$ cat config.mk
export PLATFORM = ihp-sg13g2
export DESIGN_NAME = prog_boot_ctrl_flat
export DESIGN_NICKNAME = d
export VERILOG_FILES = /design/src/rtl/prog_boot_ctrl_if.sv /design/src/rtl/prog_boot_ctrl.sv /design/src/flat_wrapper.sv
export SDC_FILE = /design/constraint.sdc
export NUM_CORES = 1
export LEC_CHECK = 0
export BUFFER_PORTS_ARGS = -buffer_cell sg13g2_buf_1
export CAP_MARGIN = 20
export CORE_ASPECT_RATIO = 0.6
export CORE_UTILIZATION = 45
export CTS_BUF_LIST = sg13g2_buf_16
export DETAILED_ROUTE_END_ITERATION = 16
export PLACE_DENSITY = 0.8
export SLEW_MARGIN = 20
export SYNTH_ARGS = -nofsm -noshare
export SYNTH_HDL_FRONTEND = slang
export SYNTH_SLANG_ARGS = --single-unit
$ cat constraint.sdc
create_clock -name clk -period 3.3 [get_ports clk]
set_input_delay 0.66 -clock clk [delete_from_list [all_inputs] [get_ports clk]]
set_output_delay 0.66 -clock clk [all_outputs]
set_load 0.01 [all_outputs]
$ cat src/rtl/prog_boot_ctrl_if.sv
// Host load channel and instruction-memory write port of the boot controller.
// The controller takes the slave side; the host/memory environment takes master.
interface prog_boot_ctrl_if #(
    parameter int DATA_W = 8,
    parameter int ADDR_W = 8
) ();
    logic              ld_valid;
    logic [DATA_W-1:0] ld_data;
    logic              ld_last;
    logic              ld_ready;
    logic              mem_we;
    logic [ADDR_W-1:0] mem_addr;
    logic [DATA_W-1:0] mem_wdata;

    modport master (
        output ld_valid, ld_data, ld_last,
        input  ld_ready, mem_we, mem_addr, mem_wdata
    );

    modport slave (
        input  ld_valid, ld_data, ld_last,
        output ld_ready, mem_we, mem_addr, mem_wdata
    );
endinterface

$ cat src/rtl/prog_boot_ctrl.sv
// Boot/run controller: streams a program into instruction memory with the CPU held in
// reset, then runs it until halt or cycle budget. Define BOOT_CHECKSUM_EN to add o_load_sum.
module prog_boot_ctrl #(
    parameter int DATA_W     = 8,
    parameter int ADDR_W     = 8,
    parameter int CNT_W      = 16,
    parameter int RST_HOLD   = 2,
    parameter int RUN_CYCLES = 30
) (
    input  logic              clk,
    input  logic              rstn,
    input  logic              i_start,
    prog_boot_ctrl_if.slave   io_bus,
    output logic              o_cpu_rstn,
    output logic              o_cpu_en,
    input  logic [ADDR_W-1:0] i_cpu_pc,
    input  logic [ADDR_W-1:0] i_halt_addr,
    output logic [ADDR_W:0]   o_load_count,
    output logic [CNT_W-1:0]  o_cycle_count,
    output logic              o_done,
    output logic              o_timeout,
    output logic              o_load_err
`ifdef BOOT_CHECKSUM_EN
    ,
    output logic [DATA_W-1:0] o_load_sum
`endif
);

    typedef enum logic [2:0] {S_IDLE, S_LOAD, S_HOLD, S_RUN, S_DONE} state_t;

    localparam int                HOLD_W      = (RST_HOLD > 1) ? $clog2(RST_HOLD) : 1;
    localparam logic [HOLD_W-1:0] HOLD_LAST   = HOLD_W'(RST_HOLD - 1);
    localparam logic [ADDR_W-1:0] PTR_MAX     = '1;
    localparam logic [CNT_W-1:0]  CNT_MAX     = '1;
    localparam logic [CNT_W-1:0]  BUDGET_LAST = CNT_W'(RUN_CYCLES - 1);

    state_t            r_state, w_state_next;
    logic [ADDR_W-1:0] r_ptr;
    logic [ADDR_W:0]   r_load_count;
    logic [CNT_W-1:0]  r_cycle_count;
    logic [HOLD_W-1:0] r_hold_cnt;
    logic              r_done, r_timeout, r_load_err;
    logic              r_mem_we;
    logic [ADDR_W-1:0] r_mem_addr;
    logic [DATA_W-1:0] r_mem_wdata;

    logic w_xfer, w_load_enter, w_halt, w_budget;
    logic w_ld_ready, w_cpu_rstn, w_cpu_en;

    always_ff @(posedge clk) begin
        if (!rstn) r_state <= S_IDLE;
        else       r_state <= w_state_next;
    end

    always_comb begin
        w_state_next = r_state;
        w_xfer       = 1'b0;
        w_load_enter = 1'b0;
        w_halt       = 1'b0;
        w_budget     = 1'b0;
        w_ld_ready   = 1'b0;
        w_cpu_rstn   = 1'b0;
        w_cpu_en     = 1'b0;
        case (r_state)
            S_IDLE: begin
                if (i_start) begin
                    w_state_next = S_LOAD;
                    w_load_enter = 1'b1;
                end
            end
            S_LOAD: begin
                w_ld_ready = 1'b1;
                w_xfer     = io_bus.ld_valid;
                // The last address ends the load even without ld_last: the pointer never wraps.
                if (w_xfer && (io_bus.ld_last || (r_ptr == PTR_MAX)))
                    w_state_next = S_HOLD;
            end
            S_HOLD: begin
                if (r_hold_cnt == HOLD_LAST) w_state_next = S_RUN;
            end
            S_RUN: begin
                w_cpu_rstn = 1'b1;
                w_cpu_en   = 1'b1;
                w_halt     = (i_cpu_pc == i_halt_addr);
                w_budget   = (RUN_CYCLES != 0) && (r_cycle_count == BUDGET_LAST);
                if (w_halt || w_budget) w_state_next = S_DONE;
            end
            S_DONE: begin
                w_cpu_rstn = 1'b1;
                if (i_start) begin
                    w_state_next = S_LOAD;
                    w_load_enter = 1'b1;
                end
            end
            default: w_state_next = S_IDLE;
        endcase
    end

    always_ff @(posedge clk) begin
        if (!rstn) begin
            r_ptr         <= '0;
            r_load_count  <= '0;
            r_cycle_count <= '0;
            r_hold_cnt    <= '0;
            r_done        <= 1'b0;
            r_timeout     <= 1'b0;
            r_load_err    <= 1'b0;
            r_mem_we      <= 1'b0;
            r_mem_addr    <= '0;
            r_mem_wdata   <= '0;
        end else begin
            r_mem_we <= w_xfer;
            if (w_load_enter) begin
                r_ptr         <= '0;
                r_load_count  <= '0;
                r_cycle_count <= '0;
                r_done        <= 1'b0;
                r_timeout     <= 1'b0;
                r_load_err    <= 1'b0;
            end
            if (w_xfer) begin
                r_mem_addr   <= r_ptr;
                r_mem_wdata  <= io_bus.ld_data;
                r_load_count <= r_load_count + 1'b1;
                if (r_ptr != PTR_MAX)     r_ptr      <= r_ptr + 1'b1;
                else if (!io_bus.ld_last) r_load_err <= 1'b1;
            end
            if (r_state == S_HOLD) r_hold_cnt <= r_hold_cnt + 1'b1;
            else                   r_hold_cnt <= '0;
            // The exit cycle keeps its count, so cycle_count reads RUN cycles minus one.
            if (r_state == S_RUN) begin
                if (w_halt || w_budget) begin
                    r_done    <= 1'b1;
                    r_timeout <= !w_halt;
                end else if (r_cycle_count != CNT_MAX) begin
                    r_cycle_count <= r_cycle_count + 1'b1;
                end
            end
        end
    end

`ifdef BOOT_CHECKSUM_EN
    logic [DATA_W-1:0] r_load_sum;

    always_ff @(posedge clk) begin
        if (!rstn)             r_load_sum <= '0;
        else if (w_load_enter) r_load_sum <= '0;
        else if (w_xfer)       r_load_sum <= r_load_sum + io_bus.ld_data;
    end

    assign o_load_sum = r_load_sum;
`endif

    assign io_bus.ld_ready  = w_ld_ready;
    assign io_bus.mem_we    = r_mem_we;
    assign io_bus.mem_addr  = r_mem_addr;
    assign io_bus.mem_wdata = r_mem_wdata;
    assign o_cpu_rstn       = w_cpu_rstn;
    assign o_cpu_en         = w_cpu_en;
    assign o_load_count     = r_load_count;
    assign o_cycle_count    = r_cycle_count;
    assign o_done           = r_done;
    assign o_timeout        = r_timeout;
    assign o_load_err       = r_load_err;

endmodule

$ cat src/flat_wrapper.sv
// flat-port wrapper written by rule: the top's interface ports become plain ports
module prog_boot_ctrl_flat 
#(
    parameter int DATA_W     = 8,
    parameter int ADDR_W     = 8,
    parameter int CNT_W      = 16,
    parameter int RST_HOLD   = 2,
    parameter int RUN_CYCLES = 30
)
  (clk, rstn, i_start, o_cpu_rstn, o_cpu_en, i_cpu_pc, i_halt_addr, o_load_count, o_cycle_count, o_done, o_timeout, o_load_err, io_bus_ld_valid, io_bus_ld_data, io_bus_ld_last, io_bus_ld_ready, io_bus_mem_we, io_bus_mem_addr, io_bus_mem_wdata);
  prog_boot_ctrl_if #(.DATA_W(DATA_W), .ADDR_W(ADDR_W)) io_bus_i ();
  input  logic clk;
  input  logic rstn;
  input  logic i_start;
  output logic o_cpu_rstn;
  output logic o_cpu_en;
  input  logic [ADDR_W-1:0] i_cpu_pc;
  input  logic [ADDR_W-1:0] i_halt_addr;
  output logic [ADDR_W:0] o_load_count;
  output logic [CNT_W-1:0] o_cycle_count;
  output logic o_done;
  output logic o_timeout;
  output logic o_load_err;
  input wire logic [$bits(io_bus_i.ld_valid)-1:0] io_bus_ld_valid;
  input wire logic [$bits(io_bus_i.ld_data)-1:0] io_bus_ld_data;
  input wire logic [$bits(io_bus_i.ld_last)-1:0] io_bus_ld_last;
  output wire logic [$bits(io_bus_i.ld_ready)-1:0] io_bus_ld_ready;
  output wire logic [$bits(io_bus_i.mem_we)-1:0] io_bus_mem_we;
  output wire logic [$bits(io_bus_i.mem_addr)-1:0] io_bus_mem_addr;
  output wire logic [$bits(io_bus_i.mem_wdata)-1:0] io_bus_mem_wdata;
  assign io_bus_i.ld_valid = io_bus_ld_valid;
  assign io_bus_i.ld_data = io_bus_ld_data;
  assign io_bus_i.ld_last = io_bus_ld_last;
  assign io_bus_ld_ready = io_bus_i.ld_ready;
  assign io_bus_mem_we = io_bus_i.mem_we;
  assign io_bus_mem_addr = io_bus_i.mem_addr;
  assign io_bus_mem_wdata = io_bus_i.mem_wdata;
  prog_boot_ctrl #(.DATA_W(DATA_W), .ADDR_W(ADDR_W), .CNT_W(CNT_W), .RST_HOLD(RST_HOLD), .RUN_CYCLES(RUN_CYCLES)) u_core (.clk(clk), .rstn(rstn), .i_start(i_start), .io_bus(io_bus_i), .o_cpu_rstn(o_cpu_rstn), .o_cpu_en(o_cpu_en), .i_cpu_pc(i_cpu_pc), .i_halt_addr(i_halt_addr), .o_load_count(o_load_count), .o_cycle_count(o_cycle_count), .o_done(o_done), .o_timeout(o_timeout), .o_load_err(o_load_err));
endmodule
==> results of run 1 <==
power breakdown:
group / switching (mW) / total (mW) / internal [mW]
Combinational: 0.0850 / 0.129 / 0.0437
Clock: 0.268 / 1.02 / 0.747
Sequential: 0.0101 / 0.968 / 0.958
Total: 0.363 / 2.11 / 1.75
cell families after synthesis:
logic type | Yosys count
flip-flops | 57
buffers and inverters | 32
other | 1
AO/OA/AOI/OAI | 78
multiplexers | 9
XOR/XNOR | 9
AND/OR/NAND/NOR | 166
per-layer routing:
layer | track usage (%) | share of wire [%]
Metal4 | 0 | 2.3
Metal5 | 0 | 0
Metal2 | 18.60 | 49
Metal3 | 13.29 | 49
per-stage QoR:
stage                     utilization (%)  power [mW]  hold slack [ns]  worst slack, ns  std cells
after floorplan                         -       1.059           0.2937            1.731        408
after global placement              55.09       1.097           0.2843            1.312        488
after detailed placement            55.09       1.102           0.2906            1.251        488
after CTS                           61.87       2.121           0.2967            1.456        512
after global routing                61.87       2.174           0.3071            1.306        512
final                               61.87       2.112           0.2940            1.434        512
worst paths after layout:
path / cells after the start / slack, ns / to
worst min-delay path: 2 / 0.29 / u_core.io_bus.mem_wdata[3]
worst min register to register: 2 / 0.29 / u_core.io_bus.mem_wdata[3]
worst max-delay path: 8 / 1.43 / u_core.o_cycle_count[10]
worst max register to register: 7 / 1.74 / u_core.o_cycle_count[10]
Yosys cell counts (all sizes together):
master,count
a21o,1
a21oi,42
a221oi,6
a22oi,5
and2,14
and3,6
and4,5
buf,17
dfrbpq,57
inv,15
mux2,9
nand2,51
nand2b,6
nand3,15
nand3b,6
nand4,12
nor2,23
nor2b,7
nor3,9
nor4,8
o21ai,24
or2,2
or3,1
or4,1
tiehi,1
xor2,9
worst min-delay path, delay by kind of cell, from the launching register on:
kind	cells	cell delay, ns
compound gates	1	0.05
flops	1	0.17
simple gates	1	0.03
registers in the layout, summed over array words and instances, names as in the netlist:
name	count
u_core.o_done	1
u_core.r_state	3
u_core.o_cycle_count	16
u_core.r_ptr	8
u_core.o_load_err	1
u_core.io_bus.mem_we	1
u_core.io_bus.mem_addr	8
u_core.io_bus.mem_wdata	8
u_core.r_hold_cnt	1
u_core.o_timeout	1
u_core.o_load_count	9
layout make-up:
| class | instances | area [um2] |
|---|---|---|
| timing repair buffer | 97 | 704.0 |
| sequential | 57 | 2792 |
| clock buffer | 17 | 771.1 |
| fill | 630 | 4551 |
| multi-input combinational | 262 | 2584 |
| inverter | 15 | 81.65 |
| clock inverter | 7 | 38.10 |
| tie | 57 | 413.7 |
==> results by group, run 1 <==
Power and ir drop
  • Peak supply drop: 7.393 mV
  • Static Leak: 323.6 nW
  • PD cells: 286.1 nW/um2

Routing
  • DRT iter0 DRCs: 126
  • Vias per cell: 5.682
  • Metal2 Wirelength: 5.871 mm
  • Post-DRT Antenna Nets: 0
  • Metal3 WL post-DR: 5.881 mm
  • Routed via count: 2909
  • Metal4 wire length: 278 um
  • Routed Wire Length: 12.03 mm
  • Drt first pass iters: 4
  • DRC violations left: 0
  • Avg WL per Cell: 23.50 um

Floorplanning
  • Tapcells: 0
  • Die area: 21750 um2
  • Area of the core: 11940 um2
  • Initial Util: 46.97%
  • I/O pins: 77
  • Num rows: 22
  • Die H: 121.5 um
  • Die span in x: 179.1 um

Layout
  • # diodes: 0
  • Area delta synth->final: 31.72%
  • Layout Nets: 536
  • Most frequent cells in the layout: 97 x buf_1, 57 x dfrbpq_1, 57 x tiehi
  • Fin area: 7385 um2
  • Most common cell after layout, fill and taps aside: buf_1
  • Fraction of layout cells with a size suffix above 1: 5.078%

Worst setup path
  • WP data required: 3.38 ns
  • Critical path buffers and inverters: 3
  • Arrival @ worst endpoint: 1.94 ns
  • CP most frequent cell: buf_1
  • Crit Path Category: input port to register
  • CP cell instances: buf_1 -> xor2_1 -> nor4_2 -> a221oi_1 -> buf_1 -> buf_1 -> mux2_1 -> o21ai_1
  • Worst reg2reg startpoint: u_core.o_cycle_count[1]
  • Slowest cell on the critical path: a221oi_1
  • Crit path capture type: register
  • Maximum fanout along the worst path: 8
  • Critical path startpoint: i_cpu_pc[3]
  • CP top delay family: buffers and inverters
  • CP startpoint kind: input port
  • Crit path largest cell delay: 0.28 ns

CTS
  • Clock transition at path regs: 0.02 ns
  • Clk sinks: 57
  • Buffer levels on the longest clock path: 2
  • Clk root buf: buf_16
  • CTS tree: built
  • H-tree depth: 4
  • Skew-Pair Late Insertion Delay: 0.21 ns
  • Cts hold-fix bufs: 0
  • CTS buffer count: 17
  • Post-CTS sizing: 0
  • Postcts setup bufs: 0

STA
  • RSZ-0062 raised after global routing: false
  • Fin Setup TNS: 0 ns
  • Final hold vios: 0
  • Setup Skew: 0.006298 ns
  • Max-slew headroom: 81.75%
  • Slew @ Worst Pin: 0.4577 ns
  • Final period util: 56.54%
  • Slew Limit Fails: 0
  • Max Fclk: 535.9 MHz
  • Max-fanout violation count: 1
  • Final setup fails: 0
  • Crit path time final: 1.866 ns

Synth
  • Yosys reg bits: 57
  • Largest family of logic cells by synthesized area: simple AND/OR/NAND/NOR gates
  • Synth Warn #: 1
  • Multiplexer area fraction after synthesis: 2.913%
  • Synth Instances: 352
  • Post-Syn Area: 5606 um2
  • Sequential-to-total area share from yosys stat: 49.81%
  • Main area contributors after synthesis: dfrbpq_1 50%, a21oi_1 6.8%, nand2_1 6.5%
  • Post-synthesis xor/xnor area fraction: 2.330%
  • Post-synth top area cell: dfrbpq_1
  • Synth top area share: 49.81%
  • Simple-gate area share of the yosys netlist: 27.41%
  • Compound-Gate Fraction of Synth Area: 13.43%
  • Avg Inst Size Synth: 15.93 um2
  • Unique masters post-synth: 34

Global routing
  • Total GRT Usage: 7.823%
  • Largest net degree at the start of global routing: 17
  • Number of global-route vias before repair: 3045
  • Global-route wire length before repair: 19.14 mm
  • GR Overflow Total: 0
  • Antenna violations before repair: 0

Placement
  • Port Buf Inserts: 76
  • Final RePlAce weighted congestion: 0.4974
  • Dpl hpwl: 9.327 mm
  • Placed Area: 6575 um2

Min path
  • Worst Hold Class: register to register
  • Hold Crit Start: u_core.io_bus.mem_wdata[3]

Run status
  • Failing checks: max-fanout violations
  • Status: finished, violations left

Job
  • Maxcap violations: 0
(Power assumes the default switching activity.)
==> run 2: changes to the inputs <==
- clock period: 3.3 -> 1.8 ns (I/O delays scaled with it)
==> run 2 against run 1 <==
Net effect: clock skew increased by 0.00094 ns; combinational power increased by 87%; clock power increased by 83%; the flow still finishes with violations (max-fanout violations); highest routed layer unchanged; total power increased by 84%; register-to-register slack got worse by 1.4 ns.
==> results by group, run 2 (synthesized netlist as in run 1, its figures left out) <==
STA
  • Crit path time final: 1.468 ns
  • Max Fclk: 681.2 MHz
  • Slew Limit Fails: 0 (unchanged)
  • Final hold vios: 0 (unchanged)
  • Max-slew headroom: 85.01% (+3.3 points)
  • Final period util: 81.56%
  • RSZ-0062 raised after global routing: false
  • Fin Setup TNS: 0 ns (unchanged)
  • Slew @ Worst Pin: 0.3759 ns (-0.08183 ns)
  • Max-fanout violation count: 1 (unchanged)
  • Final setup fails: 0 (unchanged)
  • Setup Skew: 0.007239 ns (+0.0009405 ns)

Worst setup path
  • Crit Path Category: register to register
  • Crit path capture type: register
  • CP startpoint kind: register
  • Arrival @ worst endpoint: 1.52 ns (-0.42 ns)
  • Maximum fanout along the worst path: 8 (unchanged)
  • R2R depth: 6 (-1)
  • WP data required: 1.86 ns (-1.52 ns)

Routing
  • Routed via count: 2918 (+0.31%)
  • Avg WL per Cell: 23.83 um (+1.4%)
  • DRT iter0 DRCs: 149 (+18%)
  • Vias per cell: 5.699 (+0.31%)
  • Drt first pass iters: 4 (unchanged)
  • Routed Wire Length: 12.20 mm (+1.4%)
  • DRC violations left: 0 (unchanged)
  • Post-DRT Antenna Nets: 0 (unchanged)

CTS
  • Post-CTS sizing: 0 (unchanged)
  • Skew-Pair Late Insertion Delay: 0.21 ns (about the same)
  • CTS buffer count: 17 (unchanged)
  • Cts hold-fix bufs: 0 (unchanged)
  • CTS tree: built
  • Buffer levels on the longest clock path: 2 (unchanged)
  • Clock transition at path regs: 0.02 ns (about the same)
  • Clk root buf: buf_16
  • Clk sinks: 57 (unchanged)
  • Postcts setup bufs: 0 (unchanged)
  • H-tree depth: 4 (unchanged)

Placement
  • Port Buf Inserts: 76 (unchanged)
  • Dpl hpwl: 9.518 mm (+2.0%)
  • Placed Area: 6592 um2 (+0.25%)
  • Final RePlAce weighted congestion: 0.5000 (+0.52%)

Global routing
  • Number of global-route vias before repair: 2968 (-2.5%)
  • Total GRT Usage: 7.753% (-0.070 points)
  • GR Overflow Total: 0 (unchanged)
  • Antenna violations before repair: 0 (unchanged)
  • Largest net degree at the start of global routing: 17 (unchanged)
  • Global-route wire length before repair: 18.78 mm (-1.9%)

Layout
  • Area delta synth->final: 32.01%
  • Fraction of layout cells with a size suffix above 1: 6.250% (+1.2 points)
  • # diodes: 0 (unchanged)
  • Max reg flops: 16 (unchanged)
  • Final core occ: 62.01% (+0.14 points)
  • Layout Nets: 536 (unchanged)
  • Storage element area: 2792 um2 (unchanged)
  • Multi-input logic area: 2584 um2 (unchanged)
  • Fillcell total: 610 (-3.2%)
  • Fin area: 7401 um2 (+0.22%)
  • Most common cell after layout, fill and taps aside: buf_1
  • Most frequent cells in the layout: 91 x buf_1, 57 x dfrbpq_1, 57 x tiehi

Floorplanning
  • Num rows: 22 (unchanged)
  • I/O pins: 77 (unchanged)
  • Die span in x: 179.1 um (unchanged)
  • Area of the core: 11940 um2 (unchanged)
  • Die area: 21750 um2 (unchanged)
  • Die H: 121.5 um (unchanged)
  • Initial Util: 46.97% (unchanged)
  • Tapcells: 0 (unchanged)

Job
  • Maxcap violations: 0 (unchanged)

Power and ir drop
  • Peak supply drop: 4.523 mV (-39%)
  • PD cells: 525.2 nW/um2 (+84%)
  • Static Leak: 328.2 nW (+1.4%)

Min path
  • Worst Hold Class: register to register
  • Worst hold stages: 2 (unchanged)

Run status
  • Status: finished, violations left
  • Failing checks: max-fanout violations
## run 2: changes by cell type in the layout (fill, tap and decap cells not counted)
| cell | before | now |
|---|---|---|
| buf_4 | 0 | 1 |
| buf_1 | 97 | 91 |
| buf_2 | 0 | 5 |
## run 2: worst paths after layout
kind / from / end / slack (ns)
min: u_core.io_bus.mem_addr[5] / u_core.io_bus.mem_addr[5] / 0.29
max reg2reg: u_core.o_cycle_count[1] / u_core.o_cycle_count[2] / 0.33
max: u_core.o_cycle_count[1] / u_core.o_cycle_count[2] / 0.33
min reg2reg: u_core.io_bus.mem_addr[5] / u_core.io_bus.mem_addr[5] / 0.29
## run 2: critical path, stage by stage (launching register included)
cell and delay [ns]:
dfrbpq_1 0.28, nor4_1 0.13, and2_1 0.10, a221oi_1 0.29
buf_1 0.26, a21oi_1 0.11, nor3_1 0.14
## run 2: per-stage QoR
step           hold WS, ns  std cells  worst slack (ns)  total power [mW]
4_1_cts             0.2961        512            0.3701             3.906
3_5_place_dp        0.2892        488            0.2042             2.025
2_1_floorplan       0.2937        408            0.5309             1.942
6_report            0.2911        512            0.3319             3.887
5_1_grt             0.3005        512            0.2537             3.991
3_3_place_gp        0.2850        488            0.2762             2.016
## run 2: metal layers
metal,wire length (um),GRT usage (%)
Metal5,0,0
Metal4,419,0.04281
Metal3,5948,13.29
Metal2,5831,18.24
## run 2: cell type report
class / instances / share of cell area (%)
clock buffers: 17 / 10.42
clock inverters: 7 / 0.5148
inverters: 15 / 1.103
multi-input cells: 262 / 34.91
flip-flops and latches: 57 / 37.73
tie cells: 57 / 5.590
repair buffers: 97 / 9.733
## run 2: where the power goes
| part | internal, mW | switching (mW) |
|---|---|---|
| clock network | 1.37 | 0.500 |
| registers | 1.76 | 0.0202 |
| logic | 0.0833 | 0.158 |
==> run 3: changes to the inputs <==
- PLACE_DENSITY: 0.8 -> 0.83
- clock period: 1.8 -> 1.2 ns (I/O delays scaled with it)
==> run 3 against run 2 <==
Net effect: the flow finishes with violations (max-fanout violations, negative setup slack); count of clock-buffer cells in the layout did not move; cell area is 11% higher; combinational power grew 100%; via count increased by 14%; global-route usage grew 0.92 points; non-clock buffer count up 66; first-iteration DRC count increased by 78%; critical endpoint is now u_core.o_cycle_count[8]; largest cell class unchanged; highest routed layer unchanged.
==> results by group, run 3 (synthesized netlist as in run 1, its figures left out) <==
Run status
  • Status: finished, violations left
  • Failing checks: max-fanout violations, negative setup slack

CTS
  • H-tree depth: 4 (unchanged)
  • Clock transition at path regs: 0.02 ns (about the same)
  • Skew-Pair Late Insertion Delay: 0.21 ns (about the same)
  • Clk root buf: buf_16
  • CTS tree: built
  • Cts hold-fix bufs: 0 (unchanged)
  • Buffer levels on the longest clock path: 2 (unchanged)
  • Clk sinks: 57 (unchanged)
  • CTS buffer count: 17 (unchanged)

Layout
  • Max reg flops: 16 (unchanged)
  • Storage element area: 2807 um2 (+0.52%)
  • Most common cell after layout, fill and taps aside: buf_1
  • Fraction of layout cells with a size suffix above 1: 14.19% (+7.9 points)
  • Multi-input logic area: 2662 um2 (+3.0%)
  • Final core occ: 68.53% (+6.5 points)
  • Most frequent cells in the layout: 131 x buf_1, 57 x tiehi, 49 x dfrbpq_1
  • Area delta synth->final: 45.89%
  • # diodes: 0 (unchanged)
  • Fillcell total: 553 (-9.3%)
  • Layout Nets: 602 (+12%)
  • Post-Layout Cell Count: 578 (+13%)
  • Fin area: 8179 um2 (+11%)

Min path
  • Worst Hold Class: input port to register

Global routing
  • GR Overflow Total: 0 (unchanged)
  • Antenna violations before repair: 0 (unchanged)
  • Total GRT Usage: 8.676% (+0.92 points)
  • Largest net degree at the start of global routing: 17 (unchanged)
  • Global-route wire length before repair: 21.58 mm (+15%)
  • Number of global-route vias before repair: 3348 (+13%)

STA
  • Max-slew headroom: 91.53% (+6.5 points)
  • Final period util: 102.4% (+21 points)
  • Max Fclk: 813.8 MHz (+19%)
  • Max-fanout violation count: 1 (unchanged)
  • Setup slack after layout: -0.02881 ns (-0.3607 ns)
  • Crit path time final: 1.229 ns (-0.2393 ns)
  • Setup Skew: 0.006082 ns (-0.001157 ns)
  • Final hold vios: 0 (unchanged)
  • Slew @ Worst Pin: 0.2124 ns (-0.1634 ns)
  • RSZ-0062 raised after global routing: true
  • Final setup fails: 3 (+3)
  • Slew Limit Fails: 0 (unchanged)

Routing
  • Drt first pass iters: 4 (unchanged)
  • Avg WL per Cell: 24.15 um (+1.3%)
  • DRT iter0 DRCs: 265 (+78%)
  • DRC violations left: 0 (unchanged)
  • Routed via count: 3324 (+14%)
  • Metal2 Wirelength: 6.881 mm (+18%)
  • Routed Wire Length: 13.96 mm (+14%)
  • Vias per cell: 5.751 (+0.91%)
  • Metal4 wire length: 745 um (+78%)
  • Post-DRT Antenna Nets: 0 (unchanged)
  • Metal3 WL post-DR: 6.330 mm (+6.4%)

Power and ir drop
  • Net switching power: 1.066 mW (+57%)
  • Static Leak: 293.9 nW (-10%)
  • Register share of total power: 44.5% (-1.2 points)
  • Clock Power Share: 47.2% (-0.9 points)
  • Comb power frac: 8.2% (+2.0 points)
  • Peak supply drop: 11.19 mV (+150%)
  • Cell-internal power: 4.895 mW (+53%)
  • Switching share of power: 17.88% (+0.44 points)
  • PD cells: 728.8 nW/um2 (+39%)

Worst setup path
  • R2R setup slack: -0.03 ns (-0.36 ns)
  • Crit path largest cell delay: 0.19 ns (-0.10 ns)
  • Crit Path Category: register to register
  • Slowest cell on the critical path: dfrbpq_1
  • CP cell instances: buf_2 -> nand4_1 -> nor3_2 -> buf_2 -> nand2_2 -> and2_2 -> a221oi_1
  • Maximum fanout along the worst path: 6 (-2)
  • Crit path capture type: register
  • WP data required: 1.25 ns (-0.61 ns)
  • CP startpoint kind: register
  • Arrival @ worst endpoint: 1.28 ns (-0.24 ns)
  • CP most frequent cell: buf_2

Placement
  • Inst Count DP: 540 (+11%)
  • Dpl hpwl: 10.46 mm (+9.9%)
  • Final RePlAce weighted congestion: 0.4803 (-3.9%)
  • Port Buf Inserts: 76 (unchanged)
  • Placed Area: 7060 um2 (+7.1%)
  • Worst slack, placed: -0.1625 ns (-0.3667 ns)

Floorplanning
  • Area of the core: 11940 um2 (unchanged)
  • Die span in x: 179.1 um (unchanged)
  • Tapcells: 0 (unchanged)
  • Num rows: 22 (unchanged)
  • I/O pins: 77 (unchanged)
  • Die area: 21750 um2 (unchanged)
  • Die H: 121.5 um (unchanged)
  • Initial Util: 46.97% (unchanged)

Job
  • Maxcap violations: 0 (unchanged)
-- run 3: cell count changes in the layout (fill, tap and decap cells not counted), sizes merged --
cell	previous run	this run
buf	114	180
-- run 3: power groups by stage --
stage / Combinational, mW / Sequential [mW] / Clock (mW)
global route: 0.540 / 2.66 / 2.92
floorplan: 0.237 / 2.68 / 0
global placement: 0.414 / 2.67 / 0
detailed placement: 0.429 / 2.67 / 0
CTS: 0.445 / 2.65 / 2.83
finish: 0.490 / 2.65 / 2.82
-- run 3: area by class of cell --
cell class | count | share of cell area, %
Sequential cell | 57 | 34.32
Multi-Input combinational cell | 262 | 32.54
Timing Repair Buffer | 163 | 17.17
Clock buffer | 17 | 9.428
Tie cell | 57 | 5.058
Inverter | 15 | 1.020
Clock inverter | 7 | 0.4658
-- run 3: layer usage --
metal / GRT usage, % / vias to the layer above / part of all wire, %
Metal1: - / 1674 / -
Metal2: 21.00 / 1502 / 49
Metal3: 14.31 / 148 / 45
Metal4: 0.1926 / 0 / 5.3
Metal5: 0 / - / 0
-- run 3: path summary, 6_finish.rpt --
kind                               from                         end  depth (start not counted)
min                   io_bus_ld_data[0]  u_core.io_bus.mem_wdata[0]                          3
max reg2reg    u_core.o_cycle_count[10]     u_core.o_cycle_count[8]                          7
max            u_core.o_cycle_count[10]     u_core.o_cycle_count[8]                          7
min reg2reg  u_core.io_bus.mem_wdata[2]  u_core.io_bus.mem_wdata[2]                          2
-- run 3: critical path, delay by kind of cell (launching register included) --
| kind | cells | cell delay, ns |
|---|---|---|
| AND/OR/NAND/NOR | 4 | 0.47 |
| buffers and inverters | 2 | 0.24 |
| flip-flops | 1 | 0.19 |
| AO/OA/AOI/OAI | 1 | 0.18 |
-- run 3: what timing repair did --
| item | CTS | global route |
|---|---|---|
| resized for setup | 9 | 38 |
| setup endpoints to repair | 8 | 45 |
| setup buffers | 5 | 11 |
| pin swaps | 11 | 20 |
-- run 3: metrics by stage --
step                      TNS (ns)  total power, mW  hold slack, ns
final                     -0.04054            5.961          0.1977
after CTS                 -0.01357            5.922          0.1825
after global routing       -0.6609            6.114          0.1974
after detailed placement    -1.388            3.097          0.2863
after floorplan                  0            2.913          0.2937
after global placement      -1.006            3.080          0.2822
